==> config.mk <==
export PLATFORM = ihp-sg13g2
export DESIGN_NAME = dcache_ctrl
export DESIGN_NICKNAME = d
export VERILOG_FILES = /design/src/rtl/dcache_ctrl_pkg.sv /design/src/rtl/dcache_load_ext.sv /design/src/rtl/dcache_ctrl.sv
export SDC_FILE = /design/constraint.sdc
export NUM_CORES = 1
export LEC_CHECK = 0
export BUFFER_PORTS_ARGS = -buffer_cell sg13g2_buf_2
export CAP_MARGIN = 0
export CORE_MARGIN = 22
export CORE_UTILIZATION = 45
export CTS_BUF_LIST = sg13g2_buf_4 sg13g2_buf_8
export CTS_CLUSTER_SIZE = 5
export DETAILED_ROUTE_END_ITERATION = 8
export GPL_TIMING_DRIVEN = 0
export PLACE_DENSITY = 0.78
export SKIP_LAST_GASP = 1
export SLEW_MARGIN = 20
export SYNTH_ARGS = -nofsm -noshare
export SYNTH_HDL_FRONTEND = slang
export SYNTH_HIERARCHICAL = 1
export SYNTH_SLANG_ARGS = --single-unit
==> constraint.sdc <==
create_clock -name clk -period 1.8 [get_ports clk]
set_clock_uncertainty 0.15 [all_clocks]
set_input_delay 0.27 -clock clk [delete_from_list [all_inputs] [get_ports clk]]
set_output_delay 0.27 -clock clk [all_outputs]
set_load 0.02 [all_outputs]
==> src/rtl/dcache_ctrl_pkg.sv <==
// Shared encodings for the data-cache request controller: FSM states,
// access-size codes, load funct3 codes and the alignment check.
package dcache_ctrl_pkg;

  typedef enum logic [1:0] {
    ST_IDLE = 2'd0,
    ST_REQ  = 2'd1,
    ST_RESP = 2'd2,
    ST_DONE = 2'd3
  } state_e;

  localparam logic [1:0] WLEN_B = 2'd0;
  localparam logic [1:0] WLEN_H = 2'd1;
  localparam logic [1:0] WLEN_W = 2'd2;
  localparam logic [1:0] WLEN_D = 2'd3;

  localparam logic [2:0] FUNCT3_LB  = 3'b000;
  localparam logic [2:0] FUNCT3_LH  = 3'b001;
  localparam logic [2:0] FUNCT3_LW  = 3'b010;
  localparam logic [2:0] FUNCT3_LD  = 3'b011;
  localparam logic [2:0] FUNCT3_LBU = 3'b100;
  localparam logic [2:0] FUNCT3_LHU = 3'b101;
  localparam logic [2:0] FUNCT3_LWU = 3'b110;

  // Only the low address bits below the access size matter; bytes never misalign.
  function automatic logic is_misaligned(input logic [2:0] addr_lo, input logic [1:0] wlen);
    logic mis;
    mis = 1'b0;
    case (wlen)
      WLEN_B:  mis = 1'b0;
      WLEN_H:  mis = addr_lo[0];
      WLEN_W:  mis = |addr_lo[1:0];
      WLEN_D:  mis = |addr_lo;
      default: mis = 1'b0;
    endcase
    return mis;
  endfunction

endpackage

==> src/rtl/dcache_load_ext.sv <==
// Combinational load-data extension: selects sign/zero extension of the
// right-aligned dcache data according to the load funct3.
module dcache_load_ext
  import dcache_ctrl_pkg::*;
(
  input  logic [2:0]  funct3,
  input  logic [63:0] raw_data,
  output logic [63:0] result
);

  always_comb begin
    result = '0;
    case (funct3)
      FUNCT3_LB:  result = {{56{raw_data[7]}},  raw_data[7:0]};
      FUNCT3_LH:  result = {{48{raw_data[15]}}, raw_data[15:0]};
      FUNCT3_LW:  result = {{32{raw_data[31]}}, raw_data[31:0]};
      FUNCT3_LD:  result = raw_data;
      FUNCT3_LBU: result = {56'd0, raw_data[7:0]};
      FUNCT3_LHU: result = {48'd0, raw_data[15:0]};
      FUNCT3_LWU: result = {32'd0, raw_data[31:0]};
      default:    result = '0;
    endcase
  end

endmodule

==> src/rtl/dcache_ctrl.sv <==
// Load/store controller between decode and the data cache: latches one
// request, handshakes it with the dcache and writes back extended load data.
module dcache_ctrl
  import dcache_ctrl_pkg::*;
(
  input  logic        clk,
  input  logic        rst,
  input  logic        req_valid_i,
  input  logic        req_wen_i,
  input  logic [63:0] req_addr_i,
  input  logic [63:0] req_wdata_i,
  input  logic [1:0]  req_wlen_i,
  input  logic [2:0]  req_funct3_i,
  input  logic [4:0]  req_rd_addr_i,
  output logic        dc_valid_o,
  input  logic        dc_ready_i,
  output logic        dc_wen_o,
  output logic [63:0] dc_addr_o,
  output logic [63:0] dc_wdata_o,
  output logic [1:0]  dc_wlen_o,
  input  logic        dc_rvalid_i,
  input  logic [63:0] dc_rdata_i,
  output logic        stall_o,
  output logic        ld_valid_o,
  output logic [63:0] ld_data_o,
  output logic [4:0]  ld_rd_addr_o,
  output logic        misalign_o
);

  state_e      state_reg, state_next;
  logic        wen_reg;
  logic [63:0] addr_reg;
  logic [63:0] wdata_reg;
  logic [1:0]  wlen_reg;
  logic [2:0]  funct3_reg;
  logic [4:0]  rd_addr_reg;
  logic        ld_valid_reg, ld_valid_next;
  logic        misalign_reg, misalign_next;
  logic [63:0] ld_data_reg;
  logic [4:0]  ld_rd_addr_reg;
  logic        latch_req;
  logic        capture_ld;
  logic [63:0] ext_data;

  dcache_load_ext u_load_ext (
    .funct3   (funct3_reg),
    .raw_data (dc_rdata_i),
    .result   (ext_data)
  );

  always_comb begin
    state_next    = state_reg;
    stall_o       = 1'b0;
    dc_valid_o    = 1'b0;
    latch_req     = 1'b0;
    capture_ld    = 1'b0;
    ld_valid_next = 1'b0;
    misalign_next = 1'b0;
    case (state_reg)
      ST_IDLE: begin
        if (req_valid_i) begin
          stall_o   = 1'b1;
          latch_req = 1'b1;
          if (is_misaligned(req_addr_i[2:0], req_wlen_i)) begin
            misalign_next = 1'b1;
            state_next    = ST_DONE;
          end else begin
            state_next = ST_REQ;
          end
        end
      end
      ST_REQ: begin
        stall_o    = 1'b1;
        dc_valid_o = 1'b1;
        if (dc_ready_i) state_next = ST_RESP;
      end
      ST_RESP: begin
        stall_o = 1'b1;
        if (dc_rvalid_i) begin
          state_next    = ST_DONE;
          ld_valid_next = ~wen_reg;
          capture_ld    = ~wen_reg;
        end
      end
      ST_DONE: begin
        state_next = ST_IDLE;
      end
      default: state_next = ST_IDLE;
    endcase
  end

  always_ff @(posedge clk) begin
    if (rst) begin
      state_reg      <= ST_IDLE;
      wen_reg        <= 1'b0;
      addr_reg       <= '0;
      wdata_reg      <= '0;
      wlen_reg       <= '0;
      funct3_reg     <= '0;
      rd_addr_reg    <= '0;
      ld_valid_reg   <= 1'b0;
      misalign_reg   <= 1'b0;
      ld_data_reg    <= '0;
      ld_rd_addr_reg <= '0;
    end else begin
      state_reg    <= state_next;
      ld_valid_reg <= ld_valid_next;
      misalign_reg <= misalign_next;
      if (latch_req) begin
        wen_reg     <= req_wen_i;
        addr_reg    <= req_addr_i;
        wdata_reg   <= req_wdata_i;
        wlen_reg    <= req_wlen_i;
        funct3_reg  <= req_funct3_i;
        rd_addr_reg <= req_rd_addr_i;
      end
      // Writeback data only changes on a completed load, so it holds across stores.
      if (capture_ld) begin
        ld_data_reg    <= ext_data;
        ld_rd_addr_reg <= rd_addr_reg;
      end
    end
  end

  assign dc_wen_o     = wen_reg;
  assign dc_addr_o    = addr_reg;
  assign dc_wdata_o   = wdata_reg;
  assign dc_wlen_o    = wlen_reg;
  assign ld_valid_o   = ld_valid_reg;
  assign ld_data_o    = ld_data_reg;
  assign ld_rd_addr_o = ld_rd_addr_reg;
  assign misalign_o   = misalign_reg;

endmodule
# After elaboration in Yosys (flattened, before gate mapping)
# Index checks and enable logic that the tools add are counted.
[totals]
in_bits = 208
out_inout_bits = 204
reg_bits = 212
elab_cells = 53
[classes]
eq_ne = 15
reduce_logical = 8
bitwise = 3
n_mux = 16
[ops]
columns = ["operator", "n"]
rows = [
  ["$pmux W64 S7", 1],
  ["$eq A3 B3 Y1 const B", 3],
  ["$eq A2 B2 Y1 const B", 4],
  ["$mux W1", 8],
  ["$mux W2", 4],
  ["$pmux W2 S4", 1],
  ["$eq A3 B2 Y1 const B", 2],
  ["$ne A2 B2 Y1 const B", 3],
  ["$reduce_or A3 Y1", 2],
  ["$eq A2 B1 Y1 const B", 2],
  ["$logic_not A2 Y1", 2],
  ["$pmux W1 S4", 1],
  ["$reduce_or A2 Y1", 2],
  ["$eq A3 B1 Y1 const B", 1],
  ["$logic_not A3 Y1", 1],
  ["$not A1 Y1", 3],
  ["$reduce_and A3 Y1", 1],
  ["$pmux W1 S2", 1],
]

# Longest topological paths before layout
# Gate-level depths: netlist (run 1).
[depth]
depth_word = 7
mapped_depth = 8
mapped_depth_nobuf = 5

# Cells and area by module
# Netlist (run 1), hierarchy kept.
[modules_own_cells]
columns = ["module", "n_inst", "area_each_um2", "seq_area_each_um2", "cells_each"]
rows = [
  ["dcache_ctrl", 1, 18089.5, 10385.6, 983],
  ["dcache_load_ext", 1, 1348.1, 0.0, 127],
]

# Worst setup path after synthesis (run 1)
# No wires, ideal clock.
[synth_timing]
path_type = "reg2out"
from = "register state_reg[1]"
to = "output stall_o"
t_arrival_ns = 0.691
stages_incl_launch_ff = 6
setup_slack_ns = 0.689
t_required_ns = 1.380
n_path_buf = 3
cell_sequence = "dfrbpq_1 buf_8 buf_2 buf_2 nor2_1 a21oi_1"
[synth_via]
elab_chain_cells = 3
elab_cells_between_ends = 5
cone_classes = "eq/ne: 2; mux: 1; reduce/logical: 2"
[synth_lines]
columns = ["element", "line", "text"]
rows = [
  ["from (decl)", "dcache_ctrl.sv:30", "state_e state_reg, state_next;"],
  ["from (signal assigned)", "dcache_ctrl.sv:106", "state_reg <= state_next;"],
  ["$eq A2 B2 Y1 / $eq A2 B1 Y1 (equally long branches)", "dcache_ctrl.sv:59", "case (state_reg)"],
  ["$reduce_or A2 Y1 (no source line)", "n/a", ""],
  ["$pmux W1 S2 (*)", "dcache_ctrl.sv:59", ""],
  ["to (decl)", "dcache_ctrl.sv:23", "output logic stall_o,"],
]
# Every way passes the cells marked *; elsewhere a longest branch is shown, timed or not.

# Worst setup path in the final report (run 1)
[layout_timing]
from = "register state_reg[0]"
to = "register wdata_reg[32], in the netlist dc_wdata_o[32]"
[layout_via]
elab_chain_cells = 2
[layout_lines]
columns = ["element", "line", "text"]
rows = [
  ["$logic_not A2 Y1", "dcache_ctrl.sv:59", ""],
  ["$mux W1", "dcache_ctrl.sv:59", ""],
  ["to (signal assigned)", "dcache_ctrl.sv:112", "wdata_reg <= req_wdata_i;"],
  ["to (decl)", "dcache_ctrl.sv:33", "logic [63:0] wdata_reg;"],
]
# No other way between the ends.
# A chain may end at the register's enable or synchronous reset.

==> results of run 1 <==
power by group through the flow:
| stage | sequential, mW | clock, mW | combinational, mW |
|---|---|---|---|
| 3_5_place_dp | 6.98 | 0 | 2.17 |
| 4_1_cts | 6.92 | 3.78 | 2.25 |
| 6_report | 6.92 | 3.76 | 2.32 |
| 2_1_floorplan | 7.12 | 0 | 1.11 |
| 3_3_place_gp | 6.96 | 0 | 2.00 |
| 5_1_grt | 6.94 | 3.98 | 2.49 |
synth_stat cells:
library cell | number | area share
nor2b_2 | 3 | 0.0020
nand3_1 | 210 | 0.098
nand2b_2 | 1 | 0.00075
buf_4 | 15 | 0.011
tiehi | 1 | 0.00037
o21ai_1 | 241 | 0.11
or2_1 | 2 | 0.00093
inv_2 | 1 | 0.00037
inv_1 | 1 | 0.00028
buf_2 | 57 | 0.027
buf_1 | 34 | 0.013
buf_8 | 22 | 0.027
nand2b_1 | 5 | 0.0023
nor4_2 | 1 | 0.0011
a22oi_1 | 1 | 0.00056
buf_16 | 12 | 0.028
and2_1 | 10 | 0.0047
nor3_1 | 1 | 0.00047
mux2_1 | 2 | 0.0019
nor2_1 | 2 | 0.00075
nand3b_1 | 1 | 0.00065
nand2_1 | 4 | 0.0015
dfrbpq_1 | 212 | 0.53
nor4_1 | 1 | 0.00056
nor2b_1 | 2 | 0.00093
a21o_1 | 26 | 0.017
a21oi_1 | 242 | 0.11
kinds of logic (layout without fill, tap and decap cells):
group / count (synthesis) / count (layout) / share of synthesized area
flip-flops: 212 / 212 / 0.534
buffers and inverters: 142 / 804 / 0.106
multiplexers: 2 / 2 / 0.00187
AND/OR/NAND/NOR: 243 / 243 / 0.115
AO/OA/AOI/OAI: 510 / 510 / 0.243
other: 1 / 212 / 0.000373
metrics by stage:
stage          cell area, sq um   util  std cells
2_1_floorplan             21000      -       1321
3_3_place_gp              24700  0.583       1731
3_5_place_dp              25600  0.604       1853
4_1_cts                   27900  0.659       1968
5_1_grt                   28100  0.663       1983
6_report                  28100  0.663       1983
cell type report:
type / count / area [sq um]
plain buffers: 140 / 2040
clock buffers: 58 / 1370
fillers: 2046 / 14200
inverters: 2 / 12.7
multi-input cells: 755 / 6990
flip-flops and latches: 212 / 10400
tie cells: 212 / 1540
repair buffers: 604 / 5740
worst max-delay path, cell delays in order (launching register included):
cell	delay (ns)
dfrbpq_1	0.18
buf_8	0.07
buf_1	0.15
nand2b_2	0.14
buf_8	0.09
buf_16	0.08
buf_4	0.21
buf_16	0.13
buf_1	0.20
o21ai_1	0.12
a21oi_1	0.09
cell usage in the layout, fill, tap and decap left out, drive strengths merged, types with 2 or more instances in the layout:
cell type	n
buf	736
a21oi	242
o21ai	241
dfrbpq	212
tiehi	212
nand3	210
dlygate4sd3	66
a21o	26
and2	10
nand2b	6
nor2b	5
nand2	4
or2	2
nor2	2
mux2	2
inv	2
nor4	2
path summary, 6_finish.rpt:
| path | depth (start not counted) | slack (ns) | to | start |
|---|---|---|---|---|
| worst min-delay path | 3 | 0.02 | dc_wdata_o[36] | req_wdata_i[36] |
| worst max register to register | 10 | 0.06 | dc_wdata_o[32] | state_reg[0] |
| worst min register to register | 2 | 0.15 | dc_addr_o[43] | dc_addr_o[43] |
| worst max-delay path | 10 | 0.06 | dc_wdata_o[32] | state_reg[0] |
metal layers:
layer | up-vias | GRT usage
Metal1 | 5714 | -
Metal2 | 5454 | 0.296
Metal3 | 461 | 0.201
Metal4 | 11 | 0.00594
Metal5 | - | 0
what timing repair did:
action,in CTS,in global routing
resized for setup,5,1
pin swaps,0,0
setup endpoints to repair,88,1
hold buffers,57,9
hold endpoints to repair,57,9
setup buffers,0,0
==> flow_metrics.env, run 1 <==
export IMPL_yosysUniqueCellTypes=27
export IMPL_num_rows=54
export IMPL_layout_min_cycle_time_ns=1.74
export IMPL_vias=11600
export IMPL_power_frac_comb=0.178
export IMPL_fin_hold_ws_ns=0.0204
export IMPL_cts_root_buf="buf_8"
export IMPL_gr_total_overflow=0
export IMPL_track_usage=0.123
export IMPL_tightest_slew_ns=0.375
export IMPL_finalSetupTns_ns=0
export IMPL_ys_ff_latch=212
export IMPL_start_util=0.459
export IMPL_cts_tree="built"
export IMPL_seqPwrFrac=0.533
export IMPL_insertion_delay_ns=0.28
export IMPL_p_total_mw=13.0
export IMPL_cp_arrival_ns=1.75
export IMPL_outcome="finished clean"
export IMPL_clk_pin_slew_ns=0.03
export IMPL_gp_congestion=0.645
export IMPL_portBuffers=410
export IMPL_core_area_sq_mm=0.0423
export IMPL_first_pass_iters=5
export IMPL_dieArea_sq_mm=0.0634
export IMPL_relSlewSlack=0.851
export IMPL_clkPwrFrac=0.289
export IMPL_critPathLaunchType="flop"
export IMPL_seq_area_frac_synth=0.534
export IMPL_rsz0062_at_grt="no"
export IMPL_switching_share=0.220
export IMPL_drv_fanout=0
export IMPL_cp_end_kind="flop"
export IMPL_hold_violations=0
export IMPL_synth_avg_cell_area_sq_um=17.5
export IMPL_layout_drive_gt1_share=0.295
export IMPL_peakVddDrop_mv=13.4
export IMPL_ios=412
export IMPL_area_delta_synth_final_pct=44.5
export IMPL_routed_wl_microns=61500
export IMPL_switching_power_mw=2.86
export IMPL_netlist_area_sq_mm=0.0194
export IMPL_setup_viol=0
export IMPL_required_ns=1.80
export IMPL_grt_max_degree=11
export IMPL_period_share=0.967
export IMPL_worst_setup_path_type="reg -> reg"
export IMPL_cts_inserted_buffers=52
export IMPL_top_layer="Metal5"
export IMPL_setup_ws_ns=0.0589
export IMPL_antenna_found_initial=0
export IMPL_wl_metal3_microns=28700
export IMPL_synth_cells=1110
export IMPL_nets=2187
export IMPL_wl_metal4_microns=2890
export IMPL_htreeDepth=3
export IMPL_synth_warnings=4
export IMPL_grt_pass1_vias=11500
export IMPL_drv_cap=0
export IMPL_p_int_mw=10.1
export IMPL_grt_pass1_wl_microns=87700
export IMPL_pre_cts_ws_ns=-0.326
export IMPL_drt_metal2_wl_microns=29900
export IMPL_die_w_microns=252
export IMPL_antenna_diode_count=0
export IMPL_max_freq_ghz=0.574
export IMPL_drtAntennaViolNets=0
export IMPL_dp_hpwl_microns=48900
export IMPL_hp_class="in -> reg"
export IMPL_clock_sinks=212
export IMPL_tap_cells=0
export IMPL_cp_max_fo=8
export IMPL_die_height_microns=252
export IMPL_drt_iter0_drc=673
export IMPL_cts_buffer_depth=3
export IMPL_cellLeakagePower_nw=1110
export IMPL_drv_slew=0
export IMPL_power_density_mw_per_mm2=463
export IMPL_drc=0
export IMPL_routedWlPerCell_microns=31.0
export IMPL_via_per_inst=5.87
(Power assumes the default switching activity.)
==> run 2: changes to the inputs <==
--- a/config.mk
+++ b/config.mk
@@ -6,4 +6,5 @@
 export NUM_CORES = 1
 export LEC_CHECK = 0
+export ABC_AREA = 1
 export BUFFER_PORTS_ARGS = -buffer_cell sg13g2_buf_2
 export CAP_MARGIN = 0
@@ -14,5 +15,5 @@
 export DETAILED_ROUTE_END_ITERATION = 8
 export GPL_TIMING_DRIVEN = 0
-export PLACE_DENSITY = 0.78
+export PLACE_DENSITY = 0.79
 export SKIP_LAST_GASP = 1
 export SLEW_MARGIN = 20
--- a/constraint.sdc
+++ b/constraint.sdc
@@ -3,3 +3,3 @@
 set_input_delay 0.27 -clock clk [delete_from_list [all_inputs] [get_ports clk]]
 set_output_delay 0.27 -clock clk [all_outputs]
-set_load 0.02 [all_outputs]
+set_load 0.005 [all_outputs]
==> run 2 against run 1 <==
Net effect: area after synthesis fell by 7.7%; register-to-register slack improved by 0.06 ns; setup slack better by 0.053 ns; sequential power rose by 8.5%; global-route usage shrank 1.1 points; final cell count decreased by 6.4%; first-iteration DRC count shrank 4.0%; synthesized cell count down 1.5%; critical endpoint is now stall_o; largest cell class unchanged.
==> flow_metrics.env, run 2 <==
export IMPL_relSlewSlack=0.909
export IMPL_drv_fanout=0
export IMPL_cp_max_fo=8
export IMPL_final_common_cell="buf_2"
export IMPL_seqPwrFrac=0.552
export IMPL_critPathLaunchType="flop"
export IMPL_drv_cap=0
export IMPL_clock_sinks=212
export IMPL_gp_congestion=0.610
export IMPL_synthTopCellsByCount="inv_1 (229), o21ai_1 (225), dfrbpq_1 (212), a21oi_1 (209), nand2_1 (55)"
export IMPL_netlist_area_sq_mm=0.0179
export IMPL_antenna_found_initial=0
export IMPL_switching_share=0.212
export IMPL_routedWlPerCell_microns=27.9
export IMPL_hold_violations=0
export IMPL_synth_avg_cell_area_sq_um=16.4
export IMPL_cts_tree="built"
export IMPL_drc=0
export IMPL_nets=2060
export IMPL_cts_root_buf="buf_8"
export IMPL_via_per_inst=5.14
export IMPL_yosysTopAreaCell="dfrbpq_1"
export IMPL_cts_inserted_buffers=52
export IMPL_clkPwrFrac=0.275
export IMPL_switching_power_mw=2.89
export IMPL_tap_cells=0
export IMPL_yosysMostFrequentCell="inv_1"
export IMPL_worst_setup_path_type="reg -> out"
export IMPL_setup_viol=0
export IMPL_seq_area_frac_synth=0.579
export IMPL_track_usage=0.112
export IMPL_synth_comb_area_leader="compound AO/OA/AOI/OAI gates"
export IMPL_regArea_sq_mm=0.0104
export IMPL_routed_wl_microns=51800
export IMPL_clk_pin_slew_ns=0.03
export IMPL_cp_end_kind="output port"
export IMPL_fin_hold_ws_ns=0.0462
export IMPL_synth_compound_area_share=0.219
export IMPL_synth_area_leaders="dfrbpq_1 (58%), o21ai_1 (11%), a21oi_1 (11%)"
export IMPL_ys_ff_latch=212
export IMPL_htreeDepth=3
export IMPL_synthXorXnorAreaFrac=0
export IMPL_antenna_diode_count=0
export IMPL_period_share=0.938
export IMPL_peakVddDrop_mv=12.5
export IMPL_ys_flop_type="dfrbpq_1"
export IMPL_ios=412
export IMPL_required_ns=1.38
export IMPL_first_pass_iters=5
export IMPL_layout_drive_gt1_share=0.297
export IMPL_grt_pass1_wl_microns=74000
export IMPL_outcome="finished clean"
export IMPL_post_dp_cell_area_sq_mm=0.0238
export IMPL_portBuffers=411
export IMPL_fin_area_sq_mm=0.0252
export IMPL_dp_hpwl_microns=43100
export IMPL_synth_top_cell_area_share=0.579
export IMPL_yosys_area_share_simple=0.0596
export IMPL_core_area_sq_mm=0.0392
export IMPL_dieArea_sq_mm=0.0594
export IMPL_grt_max_degree=9
export IMPL_synth_warnings=4
export IMPL_gr_total_overflow=0
export IMPL_synth_cells=1093
export IMPL_yosysUniqueCellTypes=22
export IMPL_multiInputGateArea_sq_mm=0.00501
export IMPL_cts_buffer_depth=3
export IMPL_grt_pass1_vias=9811
export IMPL_rsz0062_at_grt="no"
export IMPL_power_density_mw_per_mm2=539
export IMPL_die_height_microns=244
export IMPL_drv_slew=0
export IMPL_hp_class="in -> reg"
export IMPL_area_delta_synth_final_pct=40.7
export IMPL_fillers=1986
export IMPL_max_freq_ghz=0.592
export IMPL_layout_min_cycle_time_ns=1.69
export IMPL_vias=9539
export IMPL_p_int_mw=10.7
export IMPL_cp_arrival_ns=1.27
export IMPL_tightest_slew_ns=0.228
export IMPL_cellLeakagePower_nw=1040
export IMPL_insertion_delay_ns=0.28
export IMPL_drt_iter0_drc=646
export IMPL_num_rows=52
export IMPL_layout_common_cells="buf_2 (433), inv_1 (229), o21ai_1 (225), tiehi (212), dfrbpq_1 (210)"
export IMPL_start_util=0.458
export IMPL_power_frac_comb=0.173
export IMPL_die_w_microns=244
export IMPL_drtAntennaViolNets=0
export IMPL_muxShareOfSynthArea=0
-- run 2: cell types whose count changed after synthesis, moves of 9 or more --
cell     before  now
nand3_1     210   45
buf_2        57   19
a21oi_1     242  209
nand2_1       4   55
o21ai_1     241  225
inv_1         1  229
buf_4        15   24
a21o_1       26    0
and2_1       10    0
buf_1        34   22
-- run 2: cell families (layout without fill, tap and decap cells) --
kind of cell / after synthesis / count (layout)
AOI/OAI and AO/OA: 434 / 434
buffers and inverters: 318 / 870
DFF: 212 / 212
and+or+nand+nor: 128 / 128
other: 1 / 212
-- run 2: area by class of cell --
class                           count  area share
Sequential cell                   212       0.412
Buffer                             85      0.0503
Clock buffer                       58      0.0542
Inverter                          233      0.0507
Tie cell                          212      0.0610
Timing Repair Buffer              494       0.174
Multi-Input combinational cell    562       0.198
-- run 2: power groups by stage --
| stage | Combinational, mW | Sequential [mW] | Clock (mW) |
|---|---|---|---|
| 2_1_floorplan | 1.14 | 7.53 | 0 |
| 3_3_place_gp | 2.15 | 7.53 | 0 |
| 3_5_place_dp | 2.32 | 7.55 | 0 |
| 5_1_grt | 2.60 | 7.55 | 3.95 |
| 6_report | 2.35 | 7.51 | 3.73 |
| 4_1_cts | 2.36 | 7.51 | 3.76 |
-- run 2: path summary, 6_finish.rpt --
path	start	end	slack, ns	cells after the start
max	state_reg[1]	stall_o	0.11	10
min	req_addr_i[57]	dc_addr_o[57]	0.05	3
max reg2reg	funct3_reg[0]	ld_data_o[49]	0.12	11
min reg2reg	dc_addr_o[61]	dc_addr_o[61]	0.13	2
-- run 2: critical path, cell delays in order (launching register included) --
cell and delay (ns):
dfrbpq_2 0.21, nor2_2 0.08, nand2_2 0.06, buf_8 0.08
buf_8 0.09, buf_8 0.08, buf_8 0.09, buf_4 0.08
buf_4 0.09, nand2_1 0.04, buf_2 0.08
-- run 2: stage by stage --
step	power (mW)	cells	worst slack, ns	util	setup TNS, ns
final	13.6	1856	0.112	0.645	0
after global routing	14.1	1856	0.00860	0.645	0
after CTS	13.6	1856	0.0161	0.644	0
after detailed placement	9.88	1797	-0.269	0.608	-9.96
after global placement	9.68	1715	0.441	0.592	0
after floorplan	8.67	1304	0.703	-	0
-- run 2: repair_timing --
action | 4_1_cts | 5_1_grt
setup buffers | 0 | 0
hold endpoints to repair | 2 | 0
hold buffers | 1 | 0
endpoints found under the setup margin | 97 | 44
resized for setup | 10 | 4
-- run 2: metal layers --
metal,GRT usage,routed length [microns],part of all wire
Metal2,0.281,26700,0.52
Metal3,0.173,22600,0.44
Metal4,0.00707,2520,0.049
Metal5,0,0,0
